$ cat src/rtl/nn_pkg.sv
// Shared types and fixed-point helpers for the sequential NN layer controllers.
package nn_pkg;

    typedef enum logic [2:0] {
        ST_IDLE, ST_LOAD, ST_MAC, ST_DRAIN, ST_WRITE, ST_DONE
    } dense_seq_state_t;

    // One guard bit above the worst-case sum of MAX_N full products plus bias.
    function automatic int acc_width(input int width, input int max_n);
        return 2 * width + $clog2(max_n) + 1;
    endfunction

    function automatic longint fxp_max(input int width);
        return (longint'(1) <<< (width - 1)) - 1;
    endfunction

    function automatic longint fxp_min(input int width);
        return -(longint'(1) <<< (width - 1));
    endfunction

endpackage

$ cat src/rtl/fxp_requant.sv
// Requantise a full-precision accumulator: >>> FRAC, optional ReLU, narrow to WIDTH.
// DENSE_SEQ_SAT_EN selects saturating narrowing; otherwise the low WIDTH bits are kept.
module fxp_requant
    import nn_pkg::*;
#(
    parameter int WIDTH = 16,
    parameter int FRAC  = 8,
    parameter int ACC_W = 43
) (
    input  logic [ACC_W-1:0] acc_i,
    input  logic             relu_i,
    output logic [WIDTH-1:0] y_o
);

    logic signed [ACC_W-1:0] sh;

    always_comb begin
        sh = $signed(acc_i) >>> FRAC;
        if (relu_i && sh[ACC_W-1]) sh = '0;
    end

`ifdef DENSE_SEQ_SAT_EN
    localparam logic signed [ACC_W-1:0] SAT_HI = ACC_W'(fxp_max(WIDTH));
    localparam logic signed [ACC_W-1:0] SAT_LO = ACC_W'(fxp_min(WIDTH));

    always_comb begin
        if (sh > SAT_HI)      y_o = SAT_HI[WIDTH-1:0];
        else if (sh < SAT_LO) y_o = SAT_LO[WIDTH-1:0];
        else                  y_o = sh[WIDTH-1:0];
    end
`else
    logic unused_hi;
    assign unused_hi = ^sh[ACC_W-1:WIDTH];
    assign y_o       = sh[WIDTH-1:0];
`endif

endmodule

$ cat src/rtl/dense_seq_ctrl.sv
// Sequential dense-layer scheduler on one shared MAC: y[m] = requant(b[m] + sum_n w[m*N+n]*x[n]).
// Build with DENSE_SEQ_SAT_EN for saturating output narrowing (default wraps).
module dense_seq_ctrl
    import nn_pkg::*;
#(
    parameter int WIDTH = 16,
    parameter int FRAC  = 8,
    parameter int MAX_N = 784,
    parameter int MAX_M = 128,
    parameter int W_AW  = 17,
    parameter int A_AW  = 10
) (
    input  logic             clk,
    input  logic             rst,
    input  logic             start,
    input  logic [A_AW-1:0]  cfg_n,
    input  logic [A_AW-1:0]  cfg_m,
    input  logic             cfg_relu,
    output logic             busy,
    output logic             done,
    output logic             err,
    output logic             w_rd_en,
    output logic [W_AW-1:0]  w_rd_addr,
    input  logic [WIDTH-1:0] w_rd_data,
    output logic             x_rd_en,
    output logic [A_AW-1:0]  x_rd_addr,
    input  logic [WIDTH-1:0] x_rd_data,
    output logic             b_rd_en,
    output logic [A_AW-1:0]  b_rd_addr,
    input  logic [WIDTH-1:0] b_rd_data,
    output logic             y_we,
    output logic [A_AW-1:0]  y_addr,
    output logic [WIDTH-1:0] y_data
);

    localparam int              ACC_W   = acc_width(WIDTH, MAX_N);
    localparam logic [A_AW-1:0] MAX_N_A = A_AW'(MAX_N);
    localparam logic [A_AW-1:0] MAX_M_A = A_AW'(MAX_M);

    dense_seq_state_t state_q, state_d;
    logic [A_AW-1:0]  cfg_n_q, cfg_n_d, cfg_m_q, cfg_m_d, n_q, n_d, m_q, m_d;
    logic             relu_q, relu_d;
    logic [W_AW-1:0]  wa_q, wa_d;
    logic [ACC_W-1:0] acc_q, acc_d;
    logic             busy_q, busy_d, done_q, done_d, err_q, err_d;
    logic             rd_en_q, rd_en_d, b_en_q, b_en_d, y_we_q, y_we_d;
    logic [WIDTH-1:0] y_data_q, y_data_d, rq;

    logic [2*WIDTH-1:0] w_ext, x_ext, prod;
    logic [ACC_W-1:0]   prod_ext, bias_ext;

    always_comb begin
        w_ext    = {{WIDTH{w_rd_data[WIDTH-1]}}, w_rd_data};
        x_ext    = {{WIDTH{x_rd_data[WIDTH-1]}}, x_rd_data};
        prod     = w_ext * x_ext;
        prod_ext = {{(ACC_W-2*WIDTH){prod[2*WIDTH-1]}}, prod};
        bias_ext = {{(ACC_W-WIDTH){b_rd_data[WIDTH-1]}}, b_rd_data} << FRAC;
    end

    // Read data lags its address by one cycle, so MAC step n consumes the product of read n-1.
    always_comb begin
        state_d = state_q;
        cfg_n_d = cfg_n_q;
        cfg_m_d = cfg_m_q;
        relu_d  = relu_q;
        n_d     = n_q;
        m_d     = m_q;
        wa_d    = wa_q;
        acc_d   = acc_q;
        err_d   = 1'b0;
        case (state_q)
            ST_IDLE: if (start) begin
                if (cfg_n == '0 || cfg_m == '0 || cfg_n > MAX_N_A || cfg_m > MAX_M_A) begin
                    state_d = ST_DONE;
                    err_d   = 1'b1;
                end else begin
                    state_d = ST_LOAD;
                    cfg_n_d = cfg_n;
                    cfg_m_d = cfg_m;
                    relu_d  = cfg_relu;
                    m_d     = '0;
                    wa_d    = '0;
                end
            end
            ST_LOAD: begin
                state_d = ST_MAC;
                n_d     = '0;
                acc_d   = '0;
            end
            ST_MAC: begin
                acc_d = (n_q == '0) ? bias_ext : acc_q + prod_ext;
                wa_d  = wa_q + W_AW'(1);
                if (n_q == cfg_n_q - A_AW'(1)) state_d = ST_DRAIN;
                else                           n_d     = n_q + A_AW'(1);
            end
            ST_DRAIN: begin
                acc_d   = acc_q + prod_ext;
                state_d = ST_WRITE;
            end
            ST_WRITE: begin
                if (m_q == cfg_m_q - A_AW'(1)) begin
                    state_d = ST_DONE;
                end else begin
                    m_d     = m_q + A_AW'(1);
                    state_d = ST_LOAD;
                end
            end
            ST_DONE: state_d = ST_IDLE;
            default: state_d = ST_IDLE;
        endcase
    end

    fxp_requant #(.WIDTH(WIDTH), .FRAC(FRAC), .ACC_W(ACC_W)) u_requant (
        .acc_i  (acc_d),
        .relu_i (relu_q),
        .y_o    (rq)
    );

    // Outputs are registered from the next state so they line up with the state they describe.
    always_comb begin
        rd_en_d  = (state_d == ST_MAC);
        b_en_d   = (state_d == ST_LOAD);
        y_we_d   = (state_d == ST_WRITE);
        done_d   = (state_d == ST_DONE);
        busy_d   = (state_d != ST_IDLE);
        y_data_d = y_we_d ? rq : y_data_q;
    end

    always_ff @(posedge clk or posedge rst) begin
        if (rst) begin
            state_q  <= ST_IDLE;
            cfg_n_q  <= '0;
            cfg_m_q  <= '0;
            relu_q   <= 1'b0;
            n_q      <= '0;
            m_q      <= '0;
            wa_q     <= '0;
            acc_q    <= '0;
            busy_q   <= 1'b0;
            done_q   <= 1'b0;
            err_q    <= 1'b0;
            rd_en_q  <= 1'b0;
            b_en_q   <= 1'b0;
            y_we_q   <= 1'b0;
            y_data_q <= '0;
        end else begin
            state_q  <= state_d;
            cfg_n_q  <= cfg_n_d;
            cfg_m_q  <= cfg_m_d;
            relu_q   <= relu_d;
            n_q      <= n_d;
            m_q      <= m_d;
            wa_q     <= wa_d;
            acc_q    <= acc_d;
            busy_q   <= busy_d;
            done_q   <= done_d;
            err_q    <= err_d;
            rd_en_q  <= rd_en_d;
            b_en_q   <= b_en_d;
            y_we_q   <= y_we_d;
            y_data_q <= y_data_d;
        end
    end

    assign busy      = busy_q;
    assign done      = done_q;
    assign err       = err_q;
    assign w_rd_en   = rd_en_q;
    assign x_rd_en   = rd_en_q;
    assign w_rd_addr = wa_q;
    assign x_rd_addr = n_q;
    assign b_rd_en   = b_en_q;
    assign b_rd_addr = m_q;
    assign y_we      = y_we_q;
    assign y_addr    = m_q;
    assign y_data    = y_data_q;

endmodule

$ cat config.mk
export PLATFORM = asap7
export DESIGN_NAME = dense_seq_ctrl
export DESIGN_NICKNAME = d
export VERILOG_FILES = /design/src/rtl/nn_pkg.sv /design/src/rtl/fxp_requant.sv /design/src/rtl/dense_seq_ctrl.sv
export SDC_FILE = /design/constraint.sdc
export NUM_CORES = 1
export LEC_CHECK = 0
export BUFFER_PORTS_ARGS = -buffer_cell BUFx2_ASAP7_75t_R
export CORE_AREA = 1 1 22.2 22.4
export CORNER = BC
export CTS_CLUSTER_SIZE = 40
export DETAILED_ROUTE_END_ITERATION = 10
export DIE_AREA = 0 0 23.2 23.4
export PLACE_DENSITY = 0.87
export SLEW_MARGIN = 20
export SYNTH_ARGS = -nofsm -noshare
export SYNTH_HDL_FRONTEND = slang
export SYNTH_SLANG_ARGS = --single-unit
$ cat constraint.sdc
# times in ps, capacitances in fF
create_clock -name clk -period 925 [get_ports clk]
set_input_delay 46.25 -clock clk [delete_from_list [all_inputs] [get_ports clk]]
set_output_delay 46.25 -clock clk [all_outputs]
set_load 0.5 [all_outputs]
# Word-level counts from Yosys, hierarchy flattened
# Index checks and enable logic that the tools add are counted.
# word_totals
output_inout_bits	70
elab_cells	77
in_bits	72
reg_bits	126
# classes
magnitude_cmp	2
multipliers	1
bitwise	1
n_reduce_logical	17
muxes	20
eq_ne	14
add_sub_neg	6
# ops
operator	n
$pmux 43 s3	1
$add 43x43->43	1
$mux 43	1
$mux 10	4
$pmux 10 s2	2
$mux 17	2
$pmux 17 s2	1
$mul 16x16->32	1
$logic_not 10->1	3
$add 10x1->10 const B	2
$eq 10x10->1	2
$sub 10x1->10 const B	2
$add 17x1->17 const B	1
$mux 16	1
$pmux 3 s5	1
$mux 3	4
$gt 10x10->1 const B	1
$gt 10x8->1 const B	1
$eq 3x2->1 const B	3
$eq 3x3->1 const B	3
$ne 2x2->1 const B	4
$eq 3x1->1 const B	2
$reduce_and 3->1	2
$reduce_bool 2->1	3
other kinds (8)	13

# Logic depth before layout (Yosys ltp)
# Gate-level depths: netlist of the first run.
# logic_depth
ltp_word	8
ltp_mapped	38

# Cells and area by module
# Synthesis of the first run repeated with hierarchy kept, for this count alone.
# unflattened
cells_unflattened	2443
area_unflattened_um2	287.080
# modules_own_cells
mod	instances	area_per_inst_um2	seq_area_each_um2	cells_per_inst
dense_seq_ctrl	1	284.689	47.764	2425
fxp_requant	1	2.391	0.000	18

# Worst setup path after synthesis of the first run
# OpenSTA, ideal clock, no wires.
# synth_path
path_kind	input -> register
startpoint	input port x_rd_data[2]
endpoint	register y_data_q[1] (netlist: y_data[1])
setup_slack_ps	35.5
stages	35
setup_ps	15.6
t_arrival_ps	873.8
required_ps	909.4
cell_sequence	BUFx2 BUFx2 AND2x2 FAx1 XOR2x2 XOR2x2 FAx1 INVx1 FAx1 OR2x2 OA211x2 OA21x2 MAJx2 FAx1 INVx1 MAJx2 OA211x2 OR4x1 AO221x1 AO221x1 OA21x2 OA31x2 OA21x2 XOR2x2 OR2x2 MAJx2 OA31x2 OA21x2 OAI21x1 OR4x2 AND4x1 OA21x2 BUFx6f BUFx12f OAI22x1
# synth_via
elab_chain_cells	6
# synth_lines
item	line	source
from (decl)	dense_seq_ctrl.sv:27	input logic [WIDTH-1:0] x_rd_data,
$mul 16x16->32 *	dense_seq_ctrl.sv:55	prod = w_ext * x_ext;
$add 43x43->43 *	dense_seq_ctrl.sv:91, dense_seq_ctrl.sv:97	
$mux 43	dense_seq_ctrl.sv:91	acc_d = (n_q == '0) ? bias_ext : acc_q + prod_ext;
$pmux 43 s3 *	dense_seq_ctrl.sv:71	case (state_q)
$logic_and 1x1->1	fxp_requant.sv:19	if (relu_i && sh[ACC_W-1]) sh = '0;
$mux 16 *	fxp_requant.sv:19	
to (signal assigned)	dense_seq_ctrl.sv:161	y_data_q <= y_data_d;
to (decl)	dense_seq_ctrl.sv:47	logic [WIDTH-1:0] y_data_q, y_data_d, rq;
# Every way passes the cells marked *; elsewhere a longest branch is shown, timed or not.
# A chain may end at the register's enable or synchronous reset.

# Final worst setup path of the first run
# layout_path
startpoint	input port w_rd_data[2]
endpoint	register y_data_q[0] (netlist: y_data[0])
# layout_via
elab_chain_cells	6
# layout_lines
item	line	source
from (decl)	dense_seq_ctrl.sv:24	input logic [WIDTH-1:0] w_rd_data,
$mul 16x16->32 *	dense_seq_ctrl.sv:55	
$add 43x43->43 *	dense_seq_ctrl.sv:91, dense_seq_ctrl.sv:97	
$mux 43	dense_seq_ctrl.sv:91	
$pmux 43 s3 *	dense_seq_ctrl.sv:71	
$logic_and 1x1->1	fxp_requant.sv:19	
$mux 16 *	fxp_requant.sv:19	
# Marked as above.

==> results of run 1 <==
## what timing repair did
item | in CTS | in global routing
setup buffers | 0 | 0
setup endpoints to repair | 0 | 0
endpoints found under the hold margin | 19 | 1
hold buffers | 19 | 1
## how the worst max path moves through the flow
stage | slack (ps) | endpoint
2_1_floorplan | 36 | y_data[1]
3_3_place_gp | 33 | y_data[0]
3_5_place_dp | 18 | y_data[0]
4_1_cts | 80 | y_data[0]
5_1_grt | 48 | y_data[0]
6_report | 75 | y_data[0]
## metal layers
layer	vias up	GRT usage
M1	7168	-
M2	11286	0.291
M3	1518	0.274
M4	133	0.0279
M5	0	0.0243
M6	0	0
M7	-	0
## critical path, delay by kind of cell
kind / cells / cell delay (ps)
AO/OA/AOI/OAI: 13 / 291
adder cells (fa/ha/maj): 7 / 247
AND/OR/NAND/NOR: 6 / 158
XOR/XNOR: 3 / 87
buffers and inverters: 3 / 53
## placed cells by master, fill, tap and decap left out, types with 8 or more instances in the layout
cell type	synthesis	layout
AO221x1	8	8
BUFx3	6	14
OA21x2	89	89
OR2x2	55	55
AND2x2	276	276
BUFx2	121	164
AOI21x1	25	25
TIEHIx1	1	126
AO222x2	11	11
AO22x1	9	9
BUFx10	0	16
MAJx2	56	56
XNOR2x2	144	144
OR3x1	53	53
OAI22x1	21	21
AO32x1	14	14
NAND2x1	96	96
INVx1	504	503
OAI21x1	52	52
AOI22x1	11	11
AO21x1	108	108
NOR2x1	83	83
AND3x1	56	56
AND4x1	24	24
XOR2x2	78	78
DFFASRHQNx1	126	126
OR4x1	22	22
OA211x2	28	28
FAx1	231	231
## per-stage QoR
stage	instance area [um^2]	worst slack [ps]
after CTS	298	80.2
after detailed placement	291	18.3
final	298	74.9
after global routing	298	47.8
after floorplan	285	35.5
after global placement	291	33.3
## sequential cells by signal (all words and copies together), names as in the netlist
register / count
busy: 1
cfg_m_q: 10
acc_q: 43
w_rd_addr: 17
relu_q: 1
x_rd_addr: 10
err: 1
y_we: 1
cfg_n_q: 10
state_q: 3
done: 1
b_rd_addr: 10
w_rd_en: 1
b_rd_en: 1
y_data: 16
## logic make-up (layout without fill, tap and decap cells)
family / count (synthesis) / in the layout / share of synthesized area
AO/OA/AOI/OAI: 404 / 404 / 0.168
flip-flops: 126 / 126 / 0.171
other: 1 / 126 / 0.000157
buffers and inverters: 634 / 714 / 0.114
XOR/XNOR: 225 / 225 / 0.129
adder cells (fa/ha/maj): 287 / 287 / 0.195
AND/OR/NAND/NOR: 688 / 688 / 0.222
## layout make-up
class | count | area share
clock buffer | 24 | 0.0148
clock inverter | 8 | 0.00215
inverter | 504 | 0.0741
multi-input combinational | 1604 | 0.669
sequential | 126 | 0.160
tap | 156 | 0.0153
tie | 126 | 0.0185
timing repair buffer | 178 | 0.0456
==> out/results.txt, run 1 <==
outcome - complete, no violations
area leader, netlist - DFFASRHQNx1
RR Startpoint - acc_q[0]
crit path launch type - input port
worst r2r dst - y_data[8]
input/output buffers - 141
DP HPWL - 4.64 mm
initial cell density of the core - 0.626
wire length on M3 - 3.00 mm
initial drt markers - 507
slack of the worst reg-to-reg path - 435 ps
total gr overflow - 0
setup TNS - 0 ps
capturing element type of the critical path - flip-flop
vias in the first global route - 19,268
cell count after synthesis - 2,365
ranking of synthesized cells by area - DFFASRHQNx1 (17%), FAx1 (17%), AND2x2 (8.7%)
area delta synth->final - 6.72%
first-pass GRT wire length - 9.29 mm
CP max-delay cell - FAx1
H-tree Lvls - 4
Worst-Skew Late Latency - 64 ps
Slew Limit Fails - 0
Wirelength per Cell - 2.07 um
DR vias/cell - 7.38
Final Critical Period - 850 ps
Ports - 142
Critical Path RT - 968 ps
Antenna Nets Post-Route - 0
DRT Wirelength - 5.64 mm
top cell type's share of synthesized area - 0.171
clock buffer depth - 2
CP Class - input port to flip-flop
crit path from - w_rd_data[2]
hold_ws - 2.99 ps
Die Ht - 23.4 um
post-route insts no fill - 2,726
register area - 47.8 um^2
final setup violation count - 0
via count - 20,105
CP Max Fanout - 20
worst hold path class - input port to flip-flop
largest net degree at the start of global routing - 69
Total GRT Usage - 0.127
share of layout cells above drive strength 1 - 0.379
Worst-Margin Slew - 184 ps
Max-Cap Viols - 0
placed cells - 2,674
top layer in use - M5
most frequent CP cell - OA21x2
WHS Endpoint - acc_q[18]
Synth Cell Area - 279 um^2
WL M4 - 692 um
Clock transition at path regs - 11 ps
syn avg cell area - 0.118 um^2
clock root buffer - BUFx4
first drt pass iteration count - 4
Filler cells - 2,055
clock sink total - 126
Worst path max stage delay - 83 ps
Synth top cells by count - INVx1 (504), AND2x2 (276), FAx1 (231)
gpl congestion - 0.611
multi-input combinational cell area - 199 um^2
R2R cell count - 18
RSZ-0062 raised after global routing - false
Async SR Flop Fraction - 1.00
Row Count - 78
nets@finish - 2,860
Die Wd - 23.2 um
post-CTS sizing - 0
CTS tree - done
clock skew - 4.97 ps
Worst Hold Launch - b_rd_data[10]
main flop type after synthesis - DFFASRHQNx1
post-synthesis sequential area ratio - 0.171
yosys warns - 1
DRC violations left - 0
antenna diode count - 0
FMAX - 1180 MHz
Synth Register Bits - 126
unique cell type count in the Yosys netlist - 47
cell with the most instances after synthesis - INVx1
TritonCTS buffer count - 17
Die ar. - 543 um^2
max_slew headroom - 0.426
Tcrit/Tclk final - 0.919
Core ar. - 446 um^2
Final Util - 0.668
count of final hold-check violations - 0
Critical Path AT - 893 ps
Min-Delay Path Depth - 2
WL M2 - 1.80 mm
Power of run 1 is not shown: default switching activity piles up to over one toggle a cycle in this logic, so the estimate is an artifact.
==> inputs of run 2 (changes only) <==
--- a/config.mk
+++ b/config.mk
@@ -6,12 +6,12 @@
 export NUM_CORES = 1
 export LEC_CHECK = 0
 export BUFFER_PORTS_ARGS = -buffer_cell BUFx2_ASAP7_75t_R
-export CORE_AREA = 1 1 22.2 22.4
+export CORE_AREA = 1 1 23.3 23.5
 export CORNER = BC
 export CTS_CLUSTER_SIZE = 40
 export DETAILED_ROUTE_END_ITERATION = 10
-export DIE_AREA = 0 0 23.2 23.4
-export PLACE_DENSITY = 0.87
+export DIE_AREA = 0 0 24.3 24.5
+export PLACE_DENSITY = 0.83
 export SLEW_MARGIN = 20
 export SYNTH_ARGS = -nofsm -noshare
 export SYNTH_HDL_FRONTEND = slang
==> constraint.sdc (replaced) <==
# times in ps, capacitances in fF
create_clock -name clk -period 750 [get_ports clk]
set_input_delay 37.5 -clock clk [delete_from_list [all_inputs] [get_ports clk]]
set_output_delay 37.5 -clock clk [all_outputs]
set_load 0.5 [all_outputs]
==> run 2 against run 1 <==
Compared with the run above:
- sequential share of layout area is 1.6 points lower
- cell count up 12%
- critical path depth rose by 2
- utilization shrank 0.43 points
- critical path type unchanged
- sequential cell count is the same
- wire length is 6.2% higher
- critical endpoint is now y_data[8]
- non-clock buffer count increased by 317
- global-route usage fell by 0.37 points
- count of clock-buffer cells in the layout fell by 3
- hold slack gained 1.2 ps
- final area up 11%
==> out/results.txt, run 2 (synthesized netlist as in run 1, its figures left out) <==
TritonCTS buffer count - 17 (unchanged)
worst hold path class - input port to flip-flop
worst path bufs/invs - 5 (+2)
vias in the first global route - 20,521 (+6.5%)
Die Wd - 24.3 um (+4.7%)
clock root buffer - BUFx8
DRC violations left - 0 (unchanged)
setup TNS - 0 ps (unchanged)
worst slack at placement - -63.6 ps (-81.9 ps)
final setup violation count - 0 (unchanged)
area post-placement - 317 um^2 (+9.0%)
Largest register FFs - 43 (unchanged)
setup ws final - 12.9 ps (-62.0 ps)
Antenna Nets Post-Route - 0 (unchanged)
most frequent CP cell - OA21x2
Die Ht - 24.5 um (+4.7%)
DP HPWL - 5.03 mm (+8.4%)
total gr overflow - 0 (unchanged)
DR vias/cell - 7.09 (-3.9%)
Most flops, register - acc_q
first-pass GRT wire length - 9.77 mm (+5.2%)
area delta synth->final - 18.6%
antenna diode count - 0 (unchanged)
capturing element type of the critical path - flip-flop
crit-path leading delay family - compound AO/OA/AOI/OAI gates
commonest non-fill, non-tap cells in the layout - INVx1 (501), BUFx3 (285), AND2x2 (269), FAx1 (231), BUFx2 (165)
Critical Path RT - 786 ps (-182 ps)
initial cell density of the core - 0.560 (-0.0663)
max_slew headroom - 0.387 (-0.0393)
Ports - 142 (unchanged)
first drt pass iteration count - 6 (+2)
largest net degree at the start of global routing - 75 (+8.7%)
Row Count - 83 (+6.4%)
clock sink total - 126 (unchanged)
Worst-Margin Slew - 196 ps (+12.6 ps)
gpl congestion - 0.610 (-0.21%)
count of final hold-check violations - 0 (unchanged)
Tcrit/Tclk final - 0.983
DRT Wirelength - 5.98 mm (+6.2%)
CP max-delay cell - FAx1
Total GRT Usage - 0.123 (-0.00366)
Critical Path AT - 773 ps (-120 ps)
Clock transition at path regs - 10 ps (about the same)
clock buffer depth - 2 (unchanged)
crit path launch type - input port
design area - 331 um^2 (+11%)
CTS tree - done
CP Max Fanout - 7 (-65%)
Worst path max stage delay - 41 ps (-42 ps)
FMAX - 1360 MHz
H-tree Lvls - 4 (unchanged)
via count - 21,632 (+7.6%)
Worst-Skew Late Latency - 62 ps (about the same)
input/output buffers - 141 (unchanged)
clock skew - 8.97 ps (+4.00 ps)
Die ar. - 595 um^2 (+9.7%)
nets@finish - 3,177 (+11%)
Core ar. - 499 um^2 (+12%)
commonest non-fill, non-tap cell in the layout - INVx1
Wirelength per Cell - 1.96 um (-5.2%)
initial drt markers - 509 (+0.39%)
Final Critical Period - 737 ps
Max-Cap Viols - 0 (unchanged)
share of layout cells above drive strength 1 - 0.450 (+0.0710)
Slew Limit Fails - 0 (unchanged)
CP Class - input port to flip-flop
outcome - complete, no violations
==> run 2: cell type report <==
type | count | area [um^2]
timing repair buffer | 495 | 43.6
clock inverter | 11 | 1.17
tie | 126 | 5.51
clock buffer | 21 | 6.02
inverter | 504 | 22.1
tap | 166 | 4.84
fill | 2161 | 168
multi-input combinational | 1604 | 200
sequential | 126 | 47.8
==> run 2: worst paths after layout <==
kind | start | depth (start not counted) | endpoint | slack [ps]
max | w_rd_data[2] | 34 | y_data[8] | 13
min | cfg_n[1] | 3 | cfg_n_q[1] | 4
max reg2reg | acc_q[0] | 19 | y_data[8] | 291
min reg2reg | y_data[10] | 1 | y_data[10] | 39
max in group asynchronous | rst | 3 | b_rd_addr[2] | 601
min in group asynchronous | rst | 2 | w_rd_addr[13] | 9
==> run 2: through the flow <==
step | util | std cells | hold WS (ps)
final | 0.664 | 3053 | 4.21
after global routing | 0.664 | 3053 | 2.32
after CTS | 0.656 | 3023 | 3.27
after detailed placement | 0.637 | 2959 | 39.0
after global placement | 0.636 | 2956 | 37.9
after floorplan | - | 2490 | 36.9
==> run 2: what timing repair did <==
item | in CTS | in global routing
endpoints found under the setup margin | 16 | 27
hold buffers | 31 | 0
cloned | 0 | 1
gates resized for setup | 0 | 45
setup buffers | 1 | 29
pin swaps | 1 | 69
endpoints found under the hold margin | 31 | 0
==> run 2: worst min-delay path, cell delays in order <==
cell	delay [ps]
BUFx2	10
BUFx2	14
OA21x2	16
==> run 2: layer usage <==
layer | global-route usage | wire length [um] | up-vias
M7 | 0 | 0 | -
M6 | 0 | 0 | 0
M5 | 0.0212 | 116 | 0
M4 | 0.0237 | 718 | 125
M3 | 0.273 | 3240 | 1623
M2 | 0.280 | 1910 | 12092
M1 | - | - | 7792
Power of run 2 is left out for the same reason.
==> inputs of run 3 (changes only) <==
--- a/config.mk
+++ b/config.mk
@@ -5,14 +5,14 @@
 export SDC_FILE = /design/constraint.sdc
 export NUM_CORES = 1
 export LEC_CHECK = 0
+export ABC_AREA = 1
 export BUFFER_PORTS_ARGS = -buffer_cell BUFx2_ASAP7_75t_R
-export CORE_AREA = 1 1 23.3 23.5
+export CORE_AREA = 1 1 23.9 24.1
 export CORNER = BC
 export CTS_CLUSTER_SIZE = 40
 export DETAILED_ROUTE_END_ITERATION = 10
-export DIE_AREA = 0 0 24.3 24.5
+export DIE_AREA = 0 0 24.9 25.1
 export PLACE_DENSITY = 0.83
-export SLEW_MARGIN = 20
 export SYNTH_ARGS = -nofsm -noshare
 export SYNTH_HDL_FRONTEND = slang
 export SYNTH_SLANG_ARGS = --single-unit
==> run 3 against run 2 <==
Compared with the run above:
- via count grew 3.5%
- non-clock buffer count fell by 35
- clock skew decreased by 2.4 ps
- synthesized cell count rose by 12%
- fmax is 0.83% higher
- largest cell class unchanged
- count of clock-buffer cells in the layout is 1 higher
- first-iteration DRC count decreased by 4.1%
==> out/results.txt, run 3 <==
Tcrit/Tclk final - 0.975 (-0.00806)
Antenna Nets Post-Route - 0 (unchanged)
ranking of synthesized cells by area - DFFASRHQNx1 (16%), FAx1 (16%), AND2x2 (9.7%)
Largest register FFs - 43 (unchanged)
largest family of logic cells by synthesized area - simple AND/OR/NAND/NOR gates
DP HPWL - 5.12 mm (+1.7%)
Worst path max stage delay - 48 ps (+6 ps)
Most flops, register - acc_q
DR vias/cell - 6.71 (-5.4%)
area delta synth->final - 17.8%
Critical Path RT - 789 ps (+3 ps)
final setup violation count - 0 (unchanged)
clock skew - 6.55 ps (-2.43 ps)
initial drt markers - 488 (-4.1%)
FMAX - 1370 MHz (+0.83%)
via count - 22,385 (+3.5%)
Wirelength per Cell - 1.85 um (-5.8%)
CP max-delay cell - FAx1
Row Count - 85 (+2.4%)
RSZ-0062 raised after global routing - true
vias in the first global route - 21,804 (+6.3%)
Die Wd - 24.9 um (+2.5%)
Worst Hold Launch - cfg_relu
Clock transition at path regs - 9 ps (about the same)
max_slew headroom - 0.253 (-0.135)
Die Ht - 25.1 um (+2.4%)
post-synthesis sequential area ratio - 0.162 (-0.00931)
CTS tree - done
Total GRT Usage - 0.120 (-0.00362)
crit-path leading delay family - adder cells
antenna diode count - 0 (unchanged)
largest net degree at the start of global routing - 66 (-12%)
Critical Path AT - 770 ps (-3 ps)
first drt pass iteration count - 4 (-2)
commonest non-fill, non-tap cells in the layout - INVx1 (635), AND2x2 (312), BUFx3 (256), NOR2x1 (234), FAx1 (231)
top cell type's share of synthesized area - 0.162 (-0.00931)
first-pass GRT wire length - 10.1 mm (+3.6%)
Max-Cap Viols - 0 (unchanged)
Ports - 142 (unchanged)
Worst-Skew Late Latency - 61 ps (-2 ps)
gpl congestion - 0.589 (-3.4%)
R2R cell count - 11 (-8)
total gr overflow - 0 (unchanged)
Core ar. - 524 um^2 (+5.1%)
WHS Endpoint - relu_q
Synth Register Bits - 126 (unchanged)
main flop type after synthesis - DFFASRHQNx1
Die ar. - 625 um^2 (+5.0%)
commonest non-fill, non-tap cell in the layout - INVx1
Worst-Margin Slew - 239 ps (+43.0 ps)
area leader, netlist - DFFASRHQNx1
worst path bufs/invs - 13 (+8)
DRT Wirelength - 6.16 mm (+2.9%)
Slew Limit Fails - 0 (unchanged)
share of layout cells above drive strength 1 - 0.352 (-0.0980)
outcome - complete, no violations
cell count after synthesis - 2,648 (+12%)
adder-cell area share of the yosys netlist - 0.166 (-0.0297)
clock sink total - 126 (unchanged)
clock buffer depth - 2 (unchanged)
RR Startpoint - state_q[1]
design area - 348 um^2 (+5.0%)
Min-Delay Path Depth - 3 (unchanged)
Async SR Flop Fraction - 1.00 (unchanged)
most frequent CP cell - INVx1
CP Max Fanout - 8 (+1)
H-tree Lvls - 4 (unchanged)
nets@finish - 3,458 (+8.8%)
Compound-Gate Fraction of Synth Area - 0.182 (+0.0144)
DRC violations left - 0 (unchanged)
unique cell type count in the Yosys netlist - 40 (-15%)
crit path launch type - input port
Synth top cells by count - INVx1 (644), AND2x2 (328), NOR2x1 (238)
Final Critical Period - 731 ps (-6.04 ps)
worst hold path class - input port to flip-flop
syn avg cell area - 0.111 um^2 (-5.6%)
CP Class - input port to flip-flop
initial cell density of the core - 0.563 (+0.00323)
input/output buffers - 141 (unchanged)
clock root buffer - BUFx8
TritonCTS buffer count - 17 (unchanged)
count of final hold-check violations - 0 (unchanged)
slack of the worst reg-to-reg path - 251 ps (-40 ps)
Simple-Gate Fraction of Synth Area - 0.263 (+0.0407)
worst r2r dst - y_data[15]
area post-placement - 333 um^2 (+5.0%)
CP Depth - 39 (+15%)
Filler cells - 2,264 (+4.8%)
Synth Cell Area - 295 um^2 (+5.8%)
cell with the most instances after synthesis - INVx1
capturing element type of the critical path - flip-flop
yosys warns - 1 (unchanged)
xor and xnor area share after synthesis - 0.107 (-0.0224)
run 3: cell count changes in the layout (fill, tap and decap cells not counted), sizes merged, moves of 76 or more:
| cell | previous run | this run |
|---|---|---|
| NOR2 | 83 | 241 |
| XNOR2 | 147 | 25 |
| INV | 514 | 654 |
| AOI21 | 25 | 127 |
| XOR2 | 78 | 172 |
| NAND2 | 96 | 189 |
| OAI21 | 52 | 128 |
run 3: what timing repair did:
action,CTS,global route
setup endpoints to repair,1,31
cloned,0,2
endpoints found under the hold margin,27,1
hold buffers,28,1
setup buffers,0,28
gates resized for setup,0,50
pin swaps,1,70
run 3: how the worst max path moves through the flow:
| stage | start | endpoint | slack (ps) |
|---|---|---|---|
| after global placement | x_rd_data[1] | y_data[9] | -40 |
| after floorplan | x_rd_data[2] | y_data[0] | -78 |
| after detailed placement | x_rd_data[1] | y_data[15] | -55 |
| after global routing | x_rd_data[5] | y_data[15] | -10 |
| after CTS | x_rd_data[1] | y_data[15] | 0.06 |
| final | x_rd_data[5] | y_data[15] | 19 |
run 3: cells by family after synthesis:
kind of cell | Yosys count
other cells | 1
xor+xnor | 197
flops | 126
compound gates | 486
buf+inv | 742
simple gates | 852
fa+ha+maj | 244
run 3: stage by stage:
| step | hold slack, ps | TNS, ps | instances | util | setup WS [ps] |
|---|---|---|---|---|---|
| after floorplan | 38.3 | -1539 | 2773 | - | -78.4 |
| after detailed placement | 39.5 | -1426 | 3247 | 0.636 | -55.3 |
| after global placement | 39.6 | -978 | 3247 | 0.636 | -40.4 |
| after CTS | 0.0931 | 0 | 3307 | 0.654 | 0.0587 |
| after global routing | 3.41 | -81.9 | 3338 | 0.663 | -9.81 |
| final | 5.15 | 0 | 3338 | 0.663 | 18.9 |
run 3: layer usage:
metal / GRT usage / routed length [um] / share of wire
M4: 0.0194 / 759 / 0.12
M2: 0.276 / 1980 / 0.32
M7: 0 / 0 / 0
M5: 0.0190 / 115 / 0.019
M3: 0.264 / 3310 / 0.54
M6: 0 / 1 / 0.00016
run 3: cell type report:
type	instances	area, um^2	area share
repair buffers	460	40.3	0.116
well taps	170	4.96	0.0143
inverters	645	28.4	0.0816
flip-flops and latches	126	47.8	0.137
clock buffers	22	6.20	0.0178
clock inverters	10	1.12	0.00323
tie cells	126	5.51	0.0159
multi-input cells	1779	213	0.614
run 3: tightest hold or removal path, delay by kind of cell:
family / cells / cell delay (ps)
compound gates: 1 / 14
buf+inv: 2 / 23
Power of run 3 is left out for the same reason.
